### config.mk
export PLATFORM = ihp-sg13g2
export DESIGN_NAME = pll_lock_detect
export DESIGN_NICKNAME = d
export VERILOG_FILES = /design/src/rtl/pll_lock_detect.sv
export SDC_FILE = /design/constraint.sdc
export NUM_CORES = 1
export LEC_CHECK = 0
export BUFFER_PORTS_ARGS = -buffer_cell sg13g2_buf_4
export CAP_MARGIN = 25
export CORE_MARGIN = 35
export CORE_UTILIZATION = 55
export DETAILED_ROUTE_END_ITERATION = 10
export PLACE_DENSITY = 0.76
export SLEW_MARGIN = 20
export SYNTH_ARGS = -nofsm -noshare
export SYNTH_HDL_FRONTEND = slang
export SYNTH_SLANG_ARGS = --single-unit
### constraint.sdc
create_clock -name pclk -period 3.4 [get_ports pclk]
set_input_delay 0.51 -clock pclk [delete_from_list [all_inputs] [get_ports pclk]]
set_output_delay 0.51 -clock pclk [all_outputs]
set_load 0.02 [all_outputs]
### src/rtl/pll_lock_detect.sv
// PLL lock detector and frequency monitor in the pclk domain: measures each
// refclk period in pclk cycles, applies lock/unlock hysteresis, and watches for reference loss.
module pll_lock_detect #(
  parameter int CW         = 10,
  parameter int NW         = 8,
  parameter int TW         = 4,
  parameter int LOCK_CNT   = 8,
  parameter int UNLOCK_CNT = 2
) (
  input  logic          pclk,
  input  logic          reset,
  input  logic          refclk,
  input  logic [NW-1:0] n,
  input  logic [TW-1:0] tol,
  output logic          locked,
  output logic          ref_lost,
  output logic          meas_valid,
  output logic [CW-1:0] meas_count,
  output logic [CW:0]   freq_err
);

  localparam int GW = $clog2(LOCK_CNT + 1);
  localparam int BW = $clog2(UNLOCK_CNT + 1);
  localparam logic [CW-1:0] CNT_MAX = '1;

  typedef enum logic [1:0] {ACQ, SEARCH, LOCKED} state_t;

  function automatic logic [CW-1:0] sat_inc(input logic [CW-1:0] v);
    return (v == CNT_MAX) ? v : v + CW'(1);
  endfunction

  function automatic logic [CW:0] abs_err(input logic signed [CW:0] e);
    logic signed [CW:0] neg;
    neg = -e;
    return e[CW] ? $unsigned(neg) : $unsigned(e);
  endfunction

  state_t               state;
  logic                 s1, s2, s3;
  logic [CW-1:0]        cnt;
  logic [GW-1:0]        good_cnt;
  logic [BW-1:0]        bad_cnt;

  logic                 vld_p0;
  logic [CW-1:0]        m_p0;
  logic signed [CW:0]   err_p0;
  logic                 good_p0;

  logic                 vld_p1;
  logic [CW-1:0]        meas_p1;
  logic signed [CW:0]   err_p1;

  // Stage p0: edge cycle, measurement and tolerance test
  always_comb begin
    vld_p0  = s2 & ~s3;
    m_p0    = sat_inc(cnt);
    err_p0  = $signed({1'b0, m_p0}) - $signed({{(CW+1-NW){1'b0}}, n});
    good_p0 = (abs_err(err_p0) <= {{(CW+1-TW){1'b0}}, tol});
  end

  // Stage p1: registered publication, hysteresis FSM and watchdog
  always_ff @(posedge pclk) begin
    if (reset) begin
      state    <= ACQ;
      s1       <= 1'b0;
      s2       <= 1'b0;
      s3       <= 1'b0;
      cnt      <= '0;
      good_cnt <= '0;
      bad_cnt  <= '0;
      locked   <= 1'b0;
      ref_lost <= 1'b0;
      vld_p1   <= 1'b0;
      meas_p1  <= '0;
      err_p1   <= '0;
    end else begin
      s1     <= refclk;
      s2     <= s1;
      s3     <= s2;
      vld_p1 <= 1'b0;
      cnt    <= vld_p0 ? '0 : sat_inc(cnt);
      if (vld_p0) begin
        // An edge in the saturation cycle is a measurement, never a loss.
        case (state)
          ACQ: begin
            state    <= SEARCH;
            ref_lost <= 1'b0;
            good_cnt <= '0;
            bad_cnt  <= '0;
          end
          SEARCH: begin
            vld_p1  <= 1'b1;
            meas_p1 <= m_p0;
            err_p1  <= err_p0;
            if (!good_p0) begin
              good_cnt <= '0;
            end else if (good_cnt == GW'(LOCK_CNT - 1)) begin
              good_cnt <= GW'(LOCK_CNT);
              state    <= LOCKED;
              locked   <= 1'b1;
              bad_cnt  <= '0;
            end else begin
              good_cnt <= good_cnt + GW'(1);
            end
          end
          LOCKED: begin
            vld_p1  <= 1'b1;
            meas_p1 <= m_p0;
            err_p1  <= err_p0;
            if (good_p0) begin
              bad_cnt <= '0;
            end else if (bad_cnt == BW'(UNLOCK_CNT - 1)) begin
              bad_cnt  <= '0;
              state    <= SEARCH;
              locked   <= 1'b0;
              good_cnt <= '0;
            end else begin
              bad_cnt <= bad_cnt + BW'(1);
            end
          end
          default: state <= ACQ;
        endcase
      end else if (cnt == CNT_MAX) begin
        state    <= ACQ;
        ref_lost <= 1'b1;
        locked   <= 1'b0;
        good_cnt <= '0;
        bad_cnt  <= '0;
      end
    end
  end

  assign meas_valid = vld_p1;
  assign meas_count = meas_p1;
  assign freq_err   = err_p1;

endmodule

# Yosys cells after proc, flatten, opt, wreduce, memory -nomap -nowiden
# Cells that the tools add are included.
totals:
  input_bits: 15
  output_inout_bits: 24
  word_cells: 77
  reg_bits: 45
op_classes:
  addsub: 5
  n_reduce_logical: 11
  eq_ne: 12
  bitwise_logic: 3
  order_cmp: 1
  muxes: 33
op_table:
  columns: ["op", "n"]
  rows:
  - ["$mux W4", 6]
  - ["$mux W2", 11]
  - ["$ne A3 B3 Y1 const B", 4]
  - ["$pmux W2 S3", 2]
  - ["$pmux W4 S3", 1]
  - ["$le A11 B4 Y1", 1]
  - ["$mux W11", 1]
  - ["$neg A11 Y11", 1]
  - ["$sub A10 B8 Y11", 1]
  - ["$add A10 B1 Y10 const B", 1]
  - ["$eq A10 B10 Y1 const B", 1]
  - ["$mux W1", 10]
  - ["$mux W10", 1]
  - ["$reduce_and A4 Y1", 2]
  - ["$reduce_and A6 Y1", 1]
  - ["$reduce_or A2 Y1", 3]
  - ["$reduce_and A5 Y1", 1]
  - ["$add A4 B1 Y4 const B", 1]
  - ["$eq A2 B1 Y1 const B", 2]
  - ["$eq A4 B3 Y1 const B", 1]
  - ["$ne A4 B1 Y1 const B", 1]
  - ["$reduce_and A2 Y1", 2]
  - ["$ne A3 B1 Y1 const B", 1]
  - ["$add A2 B1 Y2 const B", 1]
  - ["other kinds (7)", 8]

# Longest topological paths before layout
# Gate-level depths: netlist of the first run.
depth:
  ltp_word: 9
  ltp_mapped: 17
  depth_no_buf: 13

# Worst setup path before layout of the first run
# No wires, ideal clock.
synth_path:
  kind: "input-to-reg"
  startpoint: "in n[0]"
  endpoint: "reg state[1]"
  setup_time_ns: 0.126
  t_arrival_ns: 2.492
  path_buffers: 4
  slack_ns: 0.782
  required_time_ns: 3.274
  path_stages: 17
  path_cell_list: "buf_4 > nand2b_1 > o21ai_1 > a221oi_1 > buf_2 > or2_1 > a221oi_1 > nor3_2 > o21ai_1 > buf_4 > xnor2_1 > nand4_1 > a221oi_1 > buf_2 > and3_2 > nand3_1 > a21oi_1"
synth_between:
  elab_chain_len: 6
  elab_cells_between_ends: 7
  classes_between: "add/sub (2); order compare (1); eq/ne (2); mux (1); reduce/logical (1)"
synth_rtl:
  columns: ["element", "line_no", "rtl"]
  rows:
  - ["start: declaration", "13", "input logic [NW-1:0] n,"]
  - ["$sub A10 B8 Y11 *", "57", "err_p0 = $signed({1'b0, m_p0}) - $signed({{(CW+1-NW){1'b0}}, n});"]
  - ["$neg A11 Y11", "34", "neg = -e;"]
  - ["$mux W11 *", "35", "return e[CW] ? $unsigned(neg) : $unsigned(e);"]
  - ["$le A11 B4 Y1 *", "58", "good_p0 = (abs_err(err_p0) <= {{(CW+1-TW){1'b0}}, tol});"]
  - ["$ne A3 B3 Y1 (no source line)", null, null]
  - ["$reduce_and A5 Y1 (no source line) *", null, null]
  - ["end signal: assignment", "64", "state <= ACQ;"]
  - ["end signal: assignment", "86", "state <= SEARCH;"]
  - ["end signal: assignment", "99", "state <= LOCKED;"]
  - ["end: declaration", "38", "state_t state;"]
# Every way passes the cells marked *; elsewhere a longest branch is shown, timed or not.
# A chain may end at the register's enable or synchronous reset.

# Worst setup path after layout of the first run
layout_path:
  startpoint: "reg cnt[2]"
  endpoint: "reg state[1]"
layout_between:
  elab_chain_len: 8
  elab_cells_between_ends: 11
  classes_between: "add/sub (3); order compare (1); eq/ne (3); mux (2); reduce/logical (2)"
layout_rtl:
  columns: ["element", "line_no", "rtl"]
  rows:
  - ["start: declaration", "40", "logic [CW-1:0] cnt;"]
  - ["start signal: assignment", "81", "cnt <= vld_p0 ? '0 : sat_inc(cnt);"]
  - ["$add A10 B1 Y10 / $eq A10 B10 Y1 (equally long branches)", "29, 123", null]
  - ["$mux W10", null, null]
  - ["$sub A10 B8 Y11", "57", null]
  - ["$neg A11 Y11", "34", null]
  - ["$mux W11", "35", null]
  - ["$le A11 B4 Y1", "58", null]
  - ["$ne A3 B3 Y1 (no source line)", null, null]
  - ["$reduce_and A5 Y1 (no source line) *", null, null]
# Marked as above.

==> results of run 1 <==
-- repair_timing --
action | CTS | global route
gates resized for setup | 0 | 0
setup buffers | 0 | 1
setup endpoints to repair | 0 | 9
-- power groups by stage --
stage	combinational, uW	clock [uW]	sequential, uW
after floorplan	108	0	733
after global placement	134	0	734
after detailed placement	137	0	734
after CTS	138	226	724
after global routing	155	243	724
final	142	218	725
-- registers in the layout (all words and copies together), names as in the netlist --
signal and count:
freq_err 11, cnt 10, meas_count 10, good_cnt 4, bad_cnt 2, state 2, locked 1, meas_valid 1
ref_lost 1, s1 1, s2 1, s3 1
-- through the flow --
stage | setup slack (ps) | cells | hold WS (ps) | area (um^2)
final | 290 | 530 | 273 | 6800
after global routing | 41.0 | 530 | 285 | 6800
after CTS | 189 | 529 | 278 | 6790
after detailed placement | 110 | 517 | 263 | 6640
after global placement | 315 | 517 | 253 | 6640
after floorplan | 782 | 489 | 246 | 6260
-- Yosys cell counts (11+ instances only) --
master,instances
a21oi_1,46
nor2b_1,11
nor2_1,69
nor3_1,16
inv_1,21
dfrbpq_1,45
o21ai_1,41
xnor2_1,15
nand2_1,40
nand2b_1,11
or2_1,11
buf_1,18
-- area by class of cell --
| cell class | instances | area, um^2 | area share |
|---|---|---|---|
| multi-input cells | 344 | 3270 | 0.481 |
| flip-flops and latches | 45 | 2200 | 0.324 |
| repair buffers | 63 | 733 | 0.108 |
| tie cells | 45 | 327 | 0.0480 |
| clock buffers | 9 | 131 | 0.0192 |
| inverters | 21 | 114 | 0.0168 |
| clock inverters | 3 | 16.3 | 0.00240 |
-- metal layers --
layer,vias up,GRT usage,wire (um)
Metal5,-,0,0
Metal3,122,0.0890,5620
Metal1,1680,-,-
Metal4,0,0.000713,482
Metal2,1510,0.136,6370
-- kinds of logic after synthesis --
family	after synthesis	synth area share
xor+xnor	19	0.0464
buf+inv	55	0.0767
flops	45	0.371
mux	3	0.00916
compound gates	110	0.184
simple gates	212	0.312
other cells	1	0.00122
-- path summary, 6_finish.rpt --
check	slack [ps]	end	cells past startpoint	startpoint
min reg2reg	270	s2	1	s1
max reg2reg	290	state[1]	14	cnt[2]
min	270	s2	1	s1
max	290	state[1]	14	cnt[2]
==> summary.txt, run 1 <==
Clock tree
  • CTS Hold Bufs: 0
  • Worst-path clk slew: approximately 50 ps
  • Sink Count: 45
  • CTS root buffer: buf_4
  • Clk Latency, worst-skew pair: 230 ps
  • CTS tree: done
  • Clock tree buffer depth: 2
  • Cts bufs inserted: 9
  • CTS H-tree lvls: 3

Timing
  • Total negative slack: 0 ps
  • Final Cycle Share: 0.915
  • Fmax: 321 MHz
  • # setup viols final: 0
  • Final Hold Viols: 0
  • Fin. max-slew vios: 0
  • Worst Max-Slew Pin Slew: 476 ps
  • Worst slew margin: 0.810
  • Final Skew: approximately 11 ps
  • Fin crit period: 3110 ps
  • RSZ-0062 raised after global routing: no
  • Max-fanout violation count: 0

Power and ir drop
  • Clock share of power: 0.201
  • VDD IR max: ~2.1 mV
  • P per Cell Area: 159 nW/um^2
  • Switching share of total power: 0.192
  • Power Total: 1080 uW
  • Pleak: 0.242 uW
  • Sequential share of power: 0.669
  • Sw power: 208 uW
  • Comb pwr share: 0.131
  • Internal power: 876 uW

Finish
  • Share of cells above drive strength 1: 0.100
  • Most frequent cells in the layout: nor2_1 (69), buf_4 (47), a21oi_1 (46), dfrbpq_1 (45), tiehi (45)
  • Final nets: approximately 540
  • Fin util: 0.667
  • Commonest non-fill, non-tap cell in the layout: nor2_1
  • Fillers: 529
  • Area growth from synthesis to layout: 14.4%
  • Ant diodes: 0

Drt
  • DRT iter0 DRCs: 300
  • TritonRoute pass-1 iters: 4
  • Vias per inst: 6.25
  • Routed length per instance: 23.5 um
  • Via count: 3312
  • DRC Markers: 0
  • Antenna viol nets, final: 0
  • Routed wire length: between 10 and 15 mm

Worst setup path
  • Critical Path RT: about 3500 ps
  • Buffer and inverter count on the worst path: 1
  • Crit start category: flop
  • Max stage delay on crit path: ~380 ps
  • CP Data Arrival Time: 3210 ps
  • Slowest CP cell: nand4_1
  • Delay-heaviest family, CP: simple AND/OR/NAND/NOR gates
  • Crit path max fanout: 8
  • CP Class: reg -> reg
  • Worst path most repeated cell: a21oi_1
  • CP cell instances: nand4_1 > buf_1 > nor4_1 > nor3_1 > a21o_1 > a21oi_1 > a221oi_1 > and4_1 > nor4_1 > a21oi_1 > o21ai_1 > and3_2 > nand3_1 > a21oi_1
  • CP Capture Type: flop

Floorplan
  • Die area: ~30000 um^2
  • Chip height: 174 um
  • # rows: 26
  • Starting Density: 0.583
  • # Taps: 0
  • Die width: 174 um
  • Core box area: 10200 um^2
  • Top-Level Pins: 39

Synth
  • Leading area contributor after synthesis: dfrbpq_1
  • Synthesized cell area: 5940 um^2
  • Seq/Total Area, Yosys: 0.371
  • Synth top area cells: dfrbpq_1 (37%), nor2_1 (8.4%), a21oi_1 (7.0%)
  • Main flop type after synthesis: dfrbpq_1
  • Mean Syn Cell Area: 13.3 um^2
  • Netlist cell types: 35
  • Ys Warns: 1
  • Synth top area share: 0.371
  • Yosys reg bits: 45
  • Synth Instances: 445

Run
  • Max_cap viols: 0

Hold path
  • HP Class: reg -> reg

Global route
  • First-pass GRT wire length: 19.9 mm
  • Gr ovfl total: 0
  • Antenna violations before repair: 0
  • GRT Total Usage: 0.0552
  • Vias in the first global route: 3196
  • Largest net degree at the start of global routing: 9

Run status
  • Outcome: finished clean

Place
  • Port Buf Inserts: 38
  • Final GP Congestion: 0.510
  • Post-DP HPWL: 10.3 mm
Note: power is estimated with default switching activity, not from simulation.
==> run 2, diff against run 1 <==
clock period = 3.8 ns   (was 3.4 ns; I/O delays follow)
==> run 2 against run 1 <==
  * Die area unchanged
  * Combinational power down 12%
  * Worst setup slack better by 82 ps
  * Worst hold slack worse by 12 ps
  * First-iteration DRC count down 25%
  * Register-to-register slack better by 80 ps
  * Design area down 0.53%
  * Sequential power down 10%
  * Critical path depth unchanged
  * Sequential share of layout area up 0.17 points
  * Maximum frequency down 9.3%
  * Largest cell class unchanged
==> summary.txt, run 2 (synthesized netlist as in run 1, its figures left out) <==
Timing
  • Fin crit period: 3430 ps
  • Fin. max-slew vios: 0
  • # setup viols final: 0
  • Fmax: 292 MHz
  • Final Skew: 11.7 ps
  • Final hold slack: 261 ps
  • Total negative slack: 0 ps
  • RSZ-0062 raised after global routing: no
  • Max-fanout violation count: 0
  • Final Cycle Share: 0.902
  • Worst slew margin: 0.787
  • Final Hold Viols: 0
  • Worst Max-Slew Pin Slew: 534 ps

Clock tree
  • Cts bufs inserted: 9
  • Post-CTS Setup Bufs: 0
  • CTS H-tree lvls: 3
  • CTS root buffer: buf_4
  • Clock tree buffer depth: 2
  • Worst-path clk slew: 50 ps
  • Clk Latency, worst-skew pair: between 200 and 250 ps
  • Post-CTS resize count: 0
  • CTS tree: done
  • Sink Count: 45
  • CTS Hold Bufs: 0

Finish
  • Number of flip-flops in the largest register: 11
  • Fin util: 0.664
  • Commonest non-fill, non-tap cell in the layout: nor2_1
  • Share of cells above drive strength 1: 0.101
  • Final nets: 539
  • Fin cells: 525
  • Area growth from synthesis to layout: 13.8%
  • Ant diodes: 0
  • Most frequent cells in the layout: nor2_1 (69), buf_4 (47), a21oi_1 (46), dfrbpq_1 (45), tiehi (45)

Floorplan
  • Chip height: 174 um
  • # Taps: 0
  • Die area: 30200 um^2
  • Core box area: 10200 um^2
  • Die width: 174 um
  • # rows: 26
  • Top-Level Pins: 39
  • Starting Density: 0.583

Place
  • Port Buf Inserts: 38
  • Final GP Congestion: roughly 0.5
  • Post-DP HPWL: slightly above 10 mm
  • Post-placement cell count: 513

Worst setup path
  • Reg-to-reg endpoint: state[1]
  • Slowest CP cell: a221oi_1
  • R2R Setup Slk: roughly 370 ps
  • CP Class: reg -> reg
  • CP cell instances: nand4_1 > buf_1 > or4_1 > and2_2 > nor2b_1 > a221oi_1 > nor3_2 > o21ai_1 > xnor2_1 > nand4_1 > a221oi_1 > and3_2 > nand3_1 > a21oi_1
  • CP Capture Type: flop
  • Reg2reg path depth: 14
  • Crit start category: flop
  • Critical Path RT: 3900 ps
  • CP Data Arrival Time: roughly 3500 ps
  • Max stage delay on crit path: 490 ps
  • Crit path max fanout: 8
  • RR Startpoint: cnt[2]

Drt
  • Routed wire length: 12.3 mm
  • DRC Markers: 0
  • TritonRoute pass-1 iters: 4
  • Via count: 3183
  • DRT iter0 DRCs: approximately 230
  • Routed length per instance: about 23 um
  • Antenna viol nets, final: 0
  • Vias per inst: 6.06

Global route
  • Largest net degree at the start of global routing: 9
  • Antenna violations before repair: 0
  • First-pass GRT wire length: 19.2 mm
  • Gr ovfl total: 0
  • Vias in the first global route: about 3100
  • GRT Total Usage: 0.0536

Run
  • Max_cap viols: 0

Hold path
  • HP Class: reg -> reg
  • Worst hold endpoint: s2
  • WHS Path Cells: 1
  • Hold path start: s1

Power and ir drop
  • VDD IR max: 2.47 mV
  • P per Cell Area: 143 nW/um^2
  • Pleak: 0.237 uW

Run status
  • Outcome: finished clean
-- run 2: changes by cell type in the layout (fill, tap and decap cells not counted) --
cell / previous run / this run
buf_1: 25 / 20
-- run 2: layer usage --
metal | vias up | track usage | wire, um
Metal5 | - | 0 | 44
Metal4 | 2 | 0 | 329
Metal3 | 74 | 0.0863 | 5520
Metal2 | 1437 | 0.133 | 6430
Metal1 | 1670 | - | -
-- run 2: how the worst max path moves through the flow --
| stage | endpoint | from | cells after the start |
|---|---|---|---|
| floorplan | state[1] | n[0] | 17 |
| global placement | state[1] | n[1] | 15 |
| detailed placement | state[1] | n[1] | 15 |
| CTS | state[1] | cnt[2] | 14 |
| global route | good_cnt[1] | cnt[0] | 14 |
| finish | state[1] | cnt[2] | 14 |
-- run 2: layout make-up --
class | instances | area, um^2
clock buffers | 9 | 131
repair buffers | 58 | 697
clock inverters | 3 | 16.3
tie cells | 45 | 327
inverters | 21 | 114
multi-input cells | 344 | 3270
flip-flops and latches | 45 | 2200
fillers | 576 | 3430
-- run 2: where the power goes --
group	switching (uW)	internal (uW)	total (uW)
Clock	103	89.4	193
Combinational	75.9	48.7	125
Sequential	3.47	645	649
-- run 2: per-stage QoR --
step                      total power (uW)  instance area [um^2]  setup WS, ps
after floorplan                        753                  6260          1120
after CTS                              970                  6760           450
after global placement                 777                  6620           407
after global routing                  1000                  6760           120
final                                  966                  6760           371
after detailed placement               779                  6620           266
-- run 2: worst max-delay path: cells and delay by family (launching register included) --
kind / cells / cell delay, ps
xor+xnor: 1 / 200
compound gates: 4 / 1240
simple gates: 8 / 1430
flops: 1 / 260
buf+inv: 1 / 190
